**config.mk**
```make
export PLATFORM = asap7
export DESIGN_NAME = subtractor_4bit_seq
export DESIGN_NICKNAME = d
export VERILOG_FILES = /design/src/rtl/sub_seq_pkg.sv /design/src/rtl/full_subtractor_beha.sv /design/src/rtl/subtractor_4bit_seq.sv
export SDC_FILE = /design/constraint.sdc
export NUM_CORES = 1
export LEC_CHECK = 0
export BUFFER_PORTS_ARGS = -buffer_cell BUFx2_ASAP7_75t_R
export CORE_UTILIZATION = 61
export CORNER = TC
export CTS_CLUSTER_SIZE = 30
export DETAILED_ROUTE_END_ITERATION = 10
export PLACE_DENSITY = 0.85
export SLEW_MARGIN = 20
export SYNTH_ARGS = -nofsm -noshare
export SYNTH_HDL_FRONTEND = slang
export SYNTH_HIERARCHICAL = 1
export SYNTH_MINIMUM_KEEP_SIZE = 0
export SYNTH_SLANG_ARGS = --single-unit
```
**constraint.sdc**
```tcl
# times in ps, capacitances in fF
create_clock -name clk -period 460 [get_ports clk]
set_input_delay 46 -clock clk [delete_from_list [all_inputs] [get_ports clk]]
set_output_delay 46 -clock clk [all_outputs]
set_load 2 [all_outputs]
```
**src/rtl/sub_seq_pkg.sv**
```systemverilog
// Shared definitions for the bit-serial subtractor.
// Holds the FSM state encoding and the counter-width helper.
// No ports; imported by subtractor_4bit_seq.
package sub_seq_pkg;

  localparam int DEF_WIDTH = 4;

  typedef enum logic [1:0] {
    S_IDLE  = 2'd0,
    S_SHIFT = 2'd1,
    S_DONE  = 2'd2
  } state_t;

  // The bit counter must be able to hold the value WIDTH.
  function automatic int cnt_width(input int width);
    return $clog2(width + 1);
  endfunction

endpackage

```
**src/rtl/full_subtractor_beha.sv**
```systemverilog
// One-bit full subtractor: d = a - b - brw, with borrow-out.
// Latency: purely combinational.
// Ports: a, b, brw (borrow-in) -> d (difference bit), brw_next (borrow-out).
module full_subtractor_beha (
  input  logic a,
  input  logic b,
  input  logic brw,
  output logic d,
  output logic brw_next
);

  assign d        = a ^ b ^ brw;
  // Borrow when b exceeds a, or when a==b and a borrow is already pending.
  assign brw_next = (~a & b) | (~(a ^ b) & brw);

endmodule

```
**src/rtl/subtractor_4bit_seq.sv**
```systemverilog
// Bit-serial subtractor: Diff = A - B - Bin, one bit per clock, LSB first.
// Latency: start accepted at edge 0, done pulses in the cycle after edge WIDTH+1.
// Busy handshake: start is ignored while busy=1; Diff/Bout hold until the next done.
// Ports: clk, rst_n (async, active-low), start, A, B, Bin -> busy, done, Diff, Bout,
//        and Ovf (signed overflow) only when SUB_OVERFLOW_EN is defined.
module subtractor_4bit_seq
  import sub_seq_pkg::*;
#(
  parameter int WIDTH = DEF_WIDTH
) (
  input  logic             clk,
  input  logic             rst_n,
  input  logic             start,
  input  logic [WIDTH-1:0] A,
  input  logic [WIDTH-1:0] B,
  input  logic             Bin,
  output logic             busy,
  output logic             done,
  output logic [WIDTH-1:0] Diff,
  output logic             Bout
`ifdef SUB_OVERFLOW_EN
  ,
  output logic             Ovf
`endif
);

  localparam int CW = cnt_width(WIDTH);

  state_t           state;
  state_t           state_nxt;

  logic [WIDTH-1:0] a_sr;
  logic [WIDTH-1:0] b_sr;
  logic [WIDTH-1:0] res;
  logic             brw;
  logic [CW-1:0]    cnt;

  logic             fs_d;
  logic             fs_brw;
  logic             load;
  logic             shift;
  logic             finish;
  logic             last_bit;

  assign last_bit = (cnt == CW'(WIDTH - 1));

  full_subtractor_beha u_fs (
    .a        (a_sr[0]),
    .b        (b_sr[0]),
    .brw      (brw),
    .d        (fs_d),
    .brw_next (fs_brw)
  );

  // State register
  always_ff @(posedge clk or negedge rst_n) begin
    if (!rst_n) begin
      state <= S_IDLE;
    end else begin
      state <= state_nxt;
    end
  end

  // Next-state logic
  always_comb begin
    state_nxt = state;
    case (state)
      S_IDLE:  if (start)    state_nxt = S_SHIFT;
      S_SHIFT: if (last_bit) state_nxt = S_DONE;
      S_DONE:                state_nxt = S_IDLE;
      default:               state_nxt = S_IDLE;
    endcase
  end

  // FSM outputs
  always_comb begin
    busy   = 1'b0;
    load   = 1'b0;
    shift  = 1'b0;
    finish = 1'b0;
    case (state)
      S_IDLE: begin
        load = start;
      end
      S_SHIFT: begin
        busy  = 1'b1;
        shift = 1'b1;
      end
      S_DONE: begin
        busy   = 1'b1;
        finish = 1'b1;
      end
      default: begin
        busy = 1'b0;
      end
    endcase
  end

  // Datapath: operand shift registers, borrow, result, bit counter, outputs.
  always_ff @(posedge clk or negedge rst_n) begin
    if (!rst_n) begin
      a_sr <= '0;
      b_sr <= '0;
      res  <= '0;
      brw  <= 1'b0;
      cnt  <= '0;
      Diff <= '0;
      Bout <= 1'b0;
      done <= 1'b0;
    end else begin
      done <= 1'b0;
      if (load) begin
        a_sr <= A;
        b_sr <= B;
        brw  <= Bin;
        res  <= '0;
        cnt  <= '0;
      end else if (shift) begin
        a_sr <= a_sr >> 1;
        b_sr <= b_sr >> 1;
        brw  <= fs_brw;
        // Bits enter at the MSB; after WIDTH shifts bit 0 sits at the LSB.
        res  <= {fs_d, res[WIDTH-1:1]};
        cnt  <= cnt + CW'(1);
      end
      if (finish) begin
        Diff <= res;
        Bout <= brw;
        done <= 1'b1;
      end
    end
  end

`ifdef SUB_OVERFLOW_EN
  // The operand sign bits are shifted out during SHIFT, so keep copies.
  logic a_msb;
  logic b_msb;

  always_ff @(posedge clk or negedge rst_n) begin
    if (!rst_n) begin
      a_msb <= 1'b0;
      b_msb <= 1'b0;
      Ovf   <= 1'b0;
    end else begin
      if (load) begin
        a_msb <= A[WIDTH-1];
        b_msb <= B[WIDTH-1];
      end
      if (finish) begin
        // Operands of opposite sign and a result whose sign differs from A.
        Ovf <= (a_msb ^ b_msb) & (a_msb ^ res[WIDTH-1]);
      end
    end
  end
`endif

endmodule

```
---- Yosys cells after proc, flatten, opt, wreduce, memory -nomap -nowiden ----
Index checks and enable logic that the tools add are counted.
word-level totals
  output and inout port bits .............. 7
  register bits after elaboration ......... 24
  logic and storage cells ................. 44
  bits of input ports ..................... 12
cells by class
  reduce and logical (&&, ||, !) cells .... 4
  bitwise logic cells ..................... 7
  add/subtract/negate cells ............... 1
  muxes and demuxes ....................... 18
  eq/ne operators ......................... 5
operators by type and width
  operator               number
  $mux W4                6
  $mux W1                7
  $mux W3                2
  $mux W2                2
  $ne A2 B2 Y1 const B   2
  $pmux W2 S2            1
  $add A3 B1 Y3 const B  1
  $eq A3 B2 Y1 const B   1
  $and A1 B1 Y1          2
  $eq A2 B1 Y1 const B   1
  $eq A2 B2 Y1 const B   1
  $logic_not A2 Y1       1
  $not A1 Y1             2
  $reduce_and A2 Y1      1
  $reduce_bool A2 Y1     1
  $reduce_or A2 Y1       1
  $xor A1 B1 Y1          2
  $or A1 B1 Y1           1

---- Depth between registers and ports, before layout ----
Gate-level depths: netlist (run 1).
  word-level depth ........................ 6
  mapped depth ............................ 6
  mapped depth without buffers ............ 6

---- Hierarchy ----
Netlist (run 1), hierarchy kept.
by module, submodules not included
  module                cells an instance  area each (um^2)  times used  seq. area each (um^2)
  subtractor_4bit_seq   114                17.409            1           9.098
  full_subtractor_beha  3                  0.350             1           0.000

---- Worst setup path before layout (run 1) ----
OpenSTA, ideal clock, no wires.
  path kind ............................... reg-to-output
  start ................................... register state[0]
  end ..................................... output port busy
  path buffers ............................ 1
  data arrival time ....................... 147.1 ps
  cell stages (with the launch flop) ...... 3
  required time ........................... 414.0 ps
  path slack .............................. 266.9 ps
  cells stage by stage .................... DFFASRHQNx1 -> BUFx6f -> XOR2x2
between the ends
  word-level cells in the longest chain between the ends .. 3
  elaborated cells between the ends (all ways) .. 4
  those cells by class .................... eq/ne: 2; mux: 1; reduce/logical: 1
RTL lines
  what                                          line                       source
  start: declaration                            subtractor_4bit_seq.sv:29  state_t state;
  start signal: assignment                      subtractor_4bit_seq.sv:60  state <= state_nxt;
  $eq A2 B2 Y1 or $eq A2 B1 Y1 (tied branches)  subtractor_4bit_seq.sv:81  case (state)
  $reduce_or A2 Y1 (no line) (*)                --
  $mux W1 (*)                                   subtractor_4bit_seq.sv:81
  end: declaration                              subtractor_4bit_seq.sv:17  output logic busy,
Every way passes the cells marked *; elsewhere a longest branch is shown, timed or not.

---- Worst setup path in the final report (run 1) ----
  start ................................... register state[1]
  end ..................................... output port busy
The elaborated chain is that of the path after synthesis.

==> flow_metrics.py, run 1 <==
metrics = {
    "sta": {
        "skew_ps": 4.36,
        "maxClockFrequency_mhz": 3220,
        "tightest_slew_ps": 180,
        "finalCritPeriodShare_pct": 67.4,
        "slew_viol_final": 0,
        "finalCriticalPeriod_ps": 310,
        "finalSetupViolCount": 0,
        "hold_viol": 0,
        "grt_setup_unrepaired": "false",
        "fin_tns_setup_ps": 0,
        "max_slew_margin_pct": 43.7,
    },
    "floorplan": {
        "start_util_pct": 64.8,
        "dieArea_um2": 54.7,
        "io_pins": 19,
        "num_rows": 19,
        "die_w_um": 7.40,
        "core_um2": 27.4,
        "die_h_um": 7.40,
    },
    "yosys": {
        "yosys.area_share.xor_xnor_pct": 0.903,
        "synthCells": 117,
        "synth.cell_area_um2": 17.8,
        "synth-simple-area-share_pct": 13.2,
        "synth_cell_types": 22,
        "synth.avg_cell_area_um2": 0.152,
        "synth_compound_area_share_pct": 21.3,
        "synth_top_area_share_pct": 51.2,
        "yosys-top-cells-area": "DFFASRHQNx1 51%, OA21x2 6.3%, BUFx6f 5.7%",
        "synthAdderAreaFrac_pct": 1.15,
        "ys_seq_area_share_pct": 51.2,
        "ys_seq_elements": 24,
        "synth.yosys.warnings": 33,
        "synth_comb_area_leader": "compound AO/OA/AOI/OAI gates",
        "yosysTopAreaCell": "DFFASRHQNx1",
    },
    "critical_path": {
        "rrSetupSlack_ps": 174,
        "worstPathRequired_ps": 414,
        "worstSetupPathType": "reg2out",
        "r2r-start": "state[1]",
        "end_kind": "output pin",
        "reg2regPathDepth": 2,
        "start_kind": "flip-flop",
        "r2r-end": "res[3]",
        "critPathArrivalTime_ps": 264,
        "worst-path-max-fanout": 20,
    },
    "clocking": {
        "cts_setup_buffers": 0,
        "insertion_delay_ps": 48,
        "clock_sink_count": 24,
        "cts_tree": "built",
        "numCtsBuffers": 3,
        "max-clock-path-buffers": 2,
        "clk_pin_slew_ps": 38,
        "cts_hold_buf": 0,
        "cts-root-buf": "BUFx2",
        "h-tree-depth": 1,
        "cts_resized": 0,
    },
    "route": {
        "wl_m2_um": 90,
        "routedWlPerCell_um": 1.42,
        "drcViolationCount": 0,
        "route.m4.wl_um": 32,
        "routed_wl_um": 275,
        "wl_m3_um": 135,
        "avgViaCountPerCell": 5.89,
        "num_vias": 1136,
        "ant_nets": 0,
        "drtIter0Drc": 38,
        "first_pass_iters": 3,
    },
    "placement": {
        "port_buffers": 18,
        "gp_congestion": 0.465,
        "place_inst": 189,
        "hpwl_um": 207,
    },
    "global_routing": {
        "grt-ovfl-total": 0,
        "use_m3_pct": 13.5,
        "use_m4_pct": 1.60,
        "grt_pass1_vias": 1095,
        "grt_pass1_wl_um": 462,
        "m2_usage_pct": 15.5,
        "top_usage_layer": "M2",
        "grt_max_degree": 25,
        "grt.total_usage_pct": 6.89,
    },
    "power_and_ir_drop": {
        "power_per_cell_area_mw_per_mm2": 14100,
        "p_total_uw": 290,
        "p_leak_nw": 12.2,
        "vdd_drop_max_uv": 7040,
    },
    "finish": {
        "insertedDiodeCount": 0,
        "drive_gt1_share_pct": 29.7,
        "final_cells": 193,
        "areaGrowthSynthToFinish_pct": 15.8,
        "final_nets": 169,
    },
    "flow_run": {
        "max-cap-violations": 0,
    },
    "hold_path": {
        "hold_class": "in2async",
    },
    "status": {
        "outcome": "finished clean",
    },
}
cells by family after synthesis:
group,count (synthesis)
AO/OA/AOI/OAI,34
buffers and inverters,30
AND/OR/NAND/NOR,26
flip-flops,24
XOR/XNOR,1
adder cells (fa/ha/maj),1
other,1
placed cells by master (no fill, tap or decap), types with 2 or more instances in the layout:
master       synthesis  routed
OA21x2              11      11
INVx3                3       3
OAI22x1              3       3
AO21x1               7       7
OR3x1                2       2
AND3x1              11      11
NAND2x1              4       4
AO22x2               2       2
NOR2x1               6       6
AO21x2               5       5
DFFASRHQNx1         24      24
INVx1               20      20
TIEHIx1              1      24
AOI22x1              4       4
BUFx2                0      21
worst max-delay path by stage:
stage	start	end	slack (ps)	cells after the start
detailed placement	state[0]	res[3]	178	3
global placement	state[0]	res[3]	182	3
global route	state[1]	busy	141	2
CTS	state[1]	busy	149	2
floorplan	state[0]	busy	267	2
finish	state[1]	busy	150	2
stage by stage:
step	cell area (um^2)	worst slack, ps	utilization [%]	hold slack, ps
after CTS	20.6	149	75.0	4.66
final	20.6	150	75.0	3.75
after detailed placement	20.2	178	73.5	57.5
after global routing	20.6	141	75.0	5.85
after global placement	20.2	182	73.5	57.6
after floorplan	18.8	267	-	24.8
final cells by class:
type	instances	area [um^2]
flip-flops and latches	24	9.10
fillers	141	6.87
multi-input cells	62	6.50
repair buffers	18	1.31
well taps	38	1.11
inverters	23	1.09
tie cells	24	1.05
clock buffers	4	0.394
power breakdown:
group	total, mW	leakage (nW)	internal, mW	switching, mW
logic	0.133	7.75	0.0697	0.0638
registers	0.125	4.02	0.0971	0.0284
clock network	0.0315	0.443	0.0140	0.0175
worst max-delay path, stage by stage, from the launching register on:
cell,delay (ps)
DFFASRHQNx1,135
XOR2x2,56
BUFx2,23
registers in the layout, indices dropped and copies added (netlist names):
name / cells
Diff: 4
a_sr: 4
b_sr: 4
res: 4
cnt: 3
state: 2
Bout: 1
brw: 1
done: 1
synthesized netlist by cell type:
cell type,n
NOR2x1,6
AO32x1,1
AO21x2,5
AND3x1,11
AOI22x1,4
AO22x2,2
OR3x1,2
AND2x2,1
TIEHIx1,1
OAI21x1,1
NAND2x1,4
OA21x2,11
NAND2x2,1
INVx3,3
FAx1,1
AND4x1,1
DFFASRHQNx1,24
BUFx6f,7
AO21x1,7
OAI22x1,3
XOR2x2,1
INVx1,20
metal layers:
| metal | up-vias | share of wire, % |
|---|---|---|
| M2 | 601 | 33 |
| M7 | - | 0 |
| M3 | 89 | 49 |
| M5 | 0 | 6.2 |
| M6 | 0 | 0 |
| M4 | 17 | 12 |
| M1 | 429 | - |
No activity file was read; power rests on OpenSTA's default activity.
==> run 2: changes to the inputs <==
--- a/config.mk
+++ b/config.mk
@@ -5,12 +5,13 @@
 export SDC_FILE = /design/constraint.sdc
 export NUM_CORES = 1
 export LEC_CHECK = 0
+export ABC_AREA = 1
 export BUFFER_PORTS_ARGS = -buffer_cell BUFx2_ASAP7_75t_R
-export CORE_UTILIZATION = 61
+export CORE_UTILIZATION = 57
 export CORNER = TC
 export CTS_CLUSTER_SIZE = 30
 export DETAILED_ROUTE_END_ITERATION = 10
-export PLACE_DENSITY = 0.85
+export PLACE_DENSITY = 0.8
 export SLEW_MARGIN = 20
 export SYNTH_ARGS = -nofsm -noshare
 export SYNTH_HDL_FRONTEND = slang
==> constraint.sdc (replaced) <==
# times in ps, capacitances in fF
create_clock -name clk -period 310 [get_ports clk]
set_input_delay 31 -clock clk [delete_from_list [all_inputs] [get_ports clk]]
set_output_delay 31 -clock clk [all_outputs]
set_load 2 [all_outputs]
==> run 2 against run 1 <==
  * Wire length shrank 8.7%
  * Non-clock buffer count grew 12
  * Hold slack gained 1.4 ps
  * Count of clock-buffer cells in the layout is the same
  * Area after synthesis grew 3.3%
  * Via count shrank 5.3%
  * Clock power grew 51%
  * Core utilization is essentially flat
  * Largest cell class unchanged
==> flow_metrics.py, run 2 <==
metrics = {
    "status": {
        "outcome": "finished clean",
    },
    "placement": {
        "pre_cts_ws_ps": 55.0,
        "port_buffers": 18,
        "place_inst": 196,
        "gp_congestion": 0.462,
        "hpwl_um": 190,
    },
    "power_and_ir_drop": {
        "power.share.sequential_pct": 36.9,
        "swShare_pct": 41.8,
        "p_leak_nw": 13.6,
        "p_int_uw": 244,
        "p_switching_uw": 176,
        "p_total_uw": 420,
        "combPwrFrac_pct": 51.8,
        "vdd_drop_max_uv": 12200,
        "clkPwrFrac_pct": 11.3,
        "power_per_cell_area_mw_per_mm2": 18500,
    },
    "clocking": {
        "clock_sink_count": 24,
        "max-clock-path-buffers": 2,
        "h-tree-depth": 1,
        "clk_pin_slew_ps": 40,
        "numCtsBuffers": 3,
        "insertion_delay_ps": 49,
        "cts-root-buf": "BUFx2",
        "cts_setup_buffers": 0,
        "cts_tree": "built",
    },
    "finish": {
        "final_cells": 210,
        "final_cell_mix": "31 x BUFx2, 24 x DFFASRHQNx1, 24 x TIEHIx1",
        "final_nets": 184,
        "drive_gt1_share_pct": 32.4,
        "insertedDiodeCount": 0,
        "post-route-util_pct": 75.0,
        "final_common_cell": "BUFx2",
        "areaGrowthSynthToFinish_pct": 24.0,
    },
    "sta": {
        "maxClockFrequency_mhz": 3460,
        "fin_ws_ps": 21.3,
        "skew_ps": 4.45,
        "fin_tns_setup_ps": 0,
        "hold_viol": 0,
        "finalCritPeriodShare_pct": 93.1,
        "tightest_slew_ps": 102,
        "slew_viol_final": 0,
        "finalCriticalPeriod_ps": 289,
        "finalSetupViolCount": 0,
        "grt_setup_unrepaired": "false",
        "max_slew_margin_pct": 68.2,
    },
    "yosys": {
        "synthCells": 116,
        "synth.avg_cell_area_um2": 0.158,
        "ys_seq_area_share_pct": 49.6,
        "synthFlopType": "DFFASRHQNx1",
        "synth_cell_types": 22,
        "yosys-top-cells-count": "24 x DFFASRHQNx1, 21 x INVx1, 21 x NAND2x1, 9 x NOR2x1, 6 x AO21x1",
        "yosysTopAreaCell": "DFFASRHQNx1",
        "async_flop_share_pct": 100,
        "synth_top_area_share_pct": 49.6,
        "synth_most_common_cell": "DFFASRHQNx1",
        "synth.yosys.warnings": 33,
        "ys_seq_elements": 24,
        "synth.cell_area_um2": 18.3,
        "yosys-top-cells-area": "DFFASRHQNx1 50%, NAND2x1 10%, NAND3x2 6.4%",
    },
    "critical_path": {
        "critPathArrivalTime_ps": 258,
        "end_kind": "output pin",
        "r2r-start": "state[0]",
        "crit_end": "busy",
        "rrSetupSlack_ps": 63,
        "worstPathRequired_ps": 279,
        "worst-path-max-fanout": 12,
        "r2r-end": "a_sr[0]",
        "start_kind": "flip-flop",
        "worstSetupPathType": "reg2out",
        "reg2regPathDepth": 5,
        "crit_start": "state[1]",
    },
    "floorplan": {
        "die_h_um": 7.67,
        "start_util_pct": 60.5,
        "io_pins": 19,
        "num_rows": 20,
        "core_um2": 30.3,
        "die_w_um": 7.67,
        "dieArea_um2": 58.9,
    },
    "global_routing": {
        "grt_max_degree": 25,
        "grt_pass1_wl_um": 456,
        "grt_pass1_vias": 1068,
        "grt-ovfl-total": 0,
        "grt.total_usage_pct": 5.98,
    },
    "route": {
        "routedWlPerCell_um": 1.20,
        "routed_wl_um": 251,
        "ant_nets": 0,
        "drtIter0Drc": 16,
        "avgViaCountPerCell": 5.12,
        "first_pass_iters": 2,
        "drcViolationCount": 0,
        "num_vias": 1076,
    },
    "hold_path": {
        "hold_class": "in2async",
    },
    "flow_run": {
        "max-cap-violations": 0,
    },
}
run 2: power groups by stage:
stage / Clock (mW) / Sequential, mW / Combinational (mW)
after floorplan: 0 / 0.155 / 0.196
after CTS: 0.0487 / 0.154 / 0.218
after global routing: 0.0507 / 0.157 / 0.229
final: 0.0476 / 0.155 / 0.217
after global placement: 0 / 0.156 / 0.212
after detailed placement: 0 / 0.157 / 0.215
run 2: cells by family (layout without fill, tap and decap cells):
kind of cell / Yosys count / after routing / synth area share [%]
and+or+nand+nor: 45 / 45 / 28.7
buffers and inverters: 27 / 58 / 8.66
DFF: 24 / 24 / 49.6
AOI/OAI and AO/OA: 16 / 16 / 9.94
xor gates and xnor gates: 2 / 2 / 1.75
adders and majority gates: 1 / 1 / 1.11
other: 1 / 24 / 0.238
run 2: worst max-delay path: stages, from the launching register on:
cell and delay (ps):
DFFASRHQNx1 83, INVx1 34, NOR2x2 34, OR2x2 34, BUFx2 21
run 2: through the flow:
step	hold slack, ps	cell area, um^2
finish	5.14	22.7
global route	5.36	22.7
CTS	5.04	22.7
detailed placement	50.6	21.6
global placement	50.7	21.6
floorplan	9.84	19.3
run 2: timing repair:
item                                    CTS  global route
endpoints found under the setup margin    0             1
hold endpoints to repair                 33             0
gates resized for setup                   0             1
hold buffers                             10             0
run 2: worst min-delay path by stage:
| stage | slack, ps | end | startpoint |
|---|---|---|---|
| floorplan | 10 | Bout | rst_n |
| global placement | 51 | Bout | rst_n |
| detailed placement | 51 | Bout | rst_n |
| CTS | 5 | Bout | rst_n |
| global route | 5 | brw | rst_n |
| finish | 5 | Bout | rst_n |
run 2: per-layer routing:
metal  wire (um)  up-vias  share of wire [%]  GRT usage [%]
M2            89      596                 35           12.6
M4            18       11                7.2           2.47
M6             0        0                  0              0
M1             -      427                  -              -
M7             0        -                  0              0
M5             7        0                2.8           2.02
M3           136       42                 54           12.3
run 2: final cells by class:
type	instances	area [um^2]
Tap cell	40	1.17
Inverter	24	1.15
Sequential cell	24	9.10
Fill cell	164	7.58
Multi-Input combinational cell	64	7.67
Tie cell	24	1.05
Timing Repair Buffer	30	2.22
Clock buffer	4	0.394
==> run 3: changes to the inputs <==
--- a/config.mk
+++ b/config.mk
@@ -7,11 +7,10 @@
 export LEC_CHECK = 0
 export ABC_AREA = 1
 export BUFFER_PORTS_ARGS = -buffer_cell BUFx2_ASAP7_75t_R
-export CORE_UTILIZATION = 57
+export CORE_UTILIZATION = 41
 export CORNER = TC
 export CTS_CLUSTER_SIZE = 30
 export DETAILED_ROUTE_END_ITERATION = 10
-export PLACE_DENSITY = 0.8
 export SLEW_MARGIN = 20
 export SYNTH_ARGS = -nofsm -noshare
 export SYNTH_HDL_FRONTEND = slang
==> run 3 against run 2 <==
  * Combinational power about the same
  * Setup slack better by 3.6 ps
  * Cell area is 1.2% higher
  * Critical path depth stayed put
  * Critical path type unchanged
  * Critical endpoint unchanged
==> flow_metrics.py, run 3 (synthesis gave the netlist of run 2 again) <==
metrics = {
    "clocking": {
        "h-tree-depth": 1,
        "max-clock-path-buffers": 2,
        "clock_sink_count": 24,
        "cts_tree": "built",
        "cts-root-buf": "BUFx2",
        "clk_pin_slew_ps": 40,
        "numCtsBuffers": 3,
        "insertion_delay_ps": 49,
    },
    "hold_path": {
        "hold_class": "in2async",
    },
    "power_and_ir_drop": {
        "swShare_pct": 41.5,
        "vdd_drop_max_uv": 3380,
        "p_int_uw": 246,
        "power.share.sequential_pct": 36.6,
        "clkPwrFrac_pct": 11.4,
        "combPwrFrac_pct": 52.0,
        "power_per_cell_area_mw_per_mm2": 18300,
        "p_leak_nw": 13.7,
        "p_switching_uw": 175,
    },
    "route": {
        "routedWlPerCell_um": 1.14,
        "drcViolationCount": 0,
        "route.m4.wl_um": 19,
        "avgViaCountPerCell": 4.79,
        "drtIter0Drc": 23,
        "first_pass_iters": 2,
        "wl_m3_um": 123,
        "num_vias": 1050,
        "ant_nets": 0,
        "routed_wl_um": 250,
        "wl_m2_um": 98,
    },
    "floorplan": {
        "io_pins": 19,
        "die_w_um": 8.69,
        "die_h_um": 8.69,
        "dieArea_um2": 75.5,
        "core_um2": 43.0,
        "start_util_pct": 42.6,
        "num_rows": 24,
    },
    "finish": {
        "final_cell_mix": "31 x BUFx2, 24 x DFFASRHQNx1, 24 x TIEHIx1",
        "areaGrowthSynthToFinish_pct": 25.4,
        "final_cells": 219,
        "finalInstanceArea_um2": 23.0,
        "fill_cells": 241,
        "final_common_cell": "BUFx2",
        "drive_gt1_share_pct": 32.2,
        "insertedDiodeCount": 0,
        "final_nets": 185,
    },
    "critical_path": {
        "crit_chain": "INVx1 -> NOR2x1 -> OR2x2 -> BUFx2",
        "slowest_stage": "DFFASRHQNx1",
        "cp.depth": 4,
        "end_kind": "output pin",
        "critPathBufInv": 2,
        "slowest_delay_ps": 84,
        "critPathArrivalTime_ps": 254,
        "reg2regPathDepth": 5,
        "worstPathRequired_ps": 279,
        "critPathTopFamily": "flip-flops",
        "worstSetupPathType": "reg2out",
        "start_kind": "flip-flop",
        "worst-path-max-fanout": 7,
    },
    "sta": {
        "maxClockFrequency_mhz": 3510,
        "tightest_slew_ps": 105,
        "whs_ps": 4.00,
        "fin_tns_setup_ps": 0,
        "finalCritPeriodShare_pct": 92.0,
        "skew_ps": 3.97,
        "finalSetupViolCount": 0,
        "max_slew_margin_pct": 67.1,
        "hold_viol": 0,
        "grt_setup_unrepaired": "false",
        "finalCriticalPeriod_ps": 285,
        "slew_viol_final": 0,
    },
    "placement": {
        "place_inst": 205,
        "place_area_um2": 21.9,
        "gp_congestion": 0.473,
        "hpwl_um": 197,
        "port_buffers": 18,
    },
    "global_routing": {
        "grt_pass1_wl_um": 454,
        "grt-ovfl-total": 0,
        "grt.total_usage_pct": 4.67,
        "grt_max_degree": 25,
        "grt_pass1_vias": 1062,
    },
    "status": {
        "outcome": "finished clean",
    },
    "flow_run": {
        "max-cap-violations": 0,
    },
}
## run 3: timing repair
item                                   4_1_cts  5_1_grt
setup endpoints to repair                    0        0
endpoints found under the hold margin       33        0
gates resized for setup                      0        0
hold buffers                                10        0
setup buffers                                0        0
## run 3: worst paths after layout
path | start | to | slack [ps]
max | state[1] | busy | 25
min | rst_n | Diff[3] | 4
max reg2reg | state[0] | b_sr[0] | 72
min reg2reg | b_sr[3] | b_sr[3] | 54
max in group asynchronous | rst_n | cnt[0] | 277
min in group clk | B[3] | b_sr[3] | 12
## run 3: through the flow
stage                     utilization [%]  worst slack (ps)  total power, mW
after floorplan                         -               106            0.350
after global placement               50.8              77.5            0.374
after detailed placement             50.8              74.7            0.377
after CTS                            53.5              22.2            0.425
after global routing                 53.5              12.1            0.440
final                                53.5              24.9            0.421
## run 3: final cells by class
| type | count | area (um^2) | area share, % |
|---|---|---|---|
| inverters | 24 | 1.15 | 5.01 |
| flip-flops and latches | 24 | 9.10 | 39.5 |
| well taps | 48 | 1.40 | 6.08 |
| multi-input cells | 64 | 7.61 | 33.1 |
| clock buffers | 4 | 0.394 | 1.71 |
| tie cells | 24 | 1.05 | 4.56 |
| repair buffers | 31 | 2.30 | 10.0 |
## run 3: power by group through the flow
stage	logic [mW]	registers, mW	clock network (mW)
2_1_floorplan	0.196	0.155	0
3_5_place_dp	0.219	0.157	0
6_report	0.219	0.154	0.0482
3_3_place_gp	0.217	0.157	0
5_1_grt	0.233	0.156	0.0508
4_1_cts	0.222	0.154	0.0486
## run 3: routing by layer
metal  share of wire [%]  global-route usage (%)  vias up
M7                     0                       0        -
M6                     0                       0        0
M5                   3.6                    1.98        0
M4                   7.6                    1.57       10
M3                    49                    9.47       45
M2                    39                    9.79      566
M1                     -                       -      429
## run 3: worst reg2reg max path, stage by stage (launching register included)
cell         delay (ps)
DFFASRHQNx1          84
INVx4                17
OAI21x1              42
BUFx3                44
NAND2x2              17
NAND3x2              16
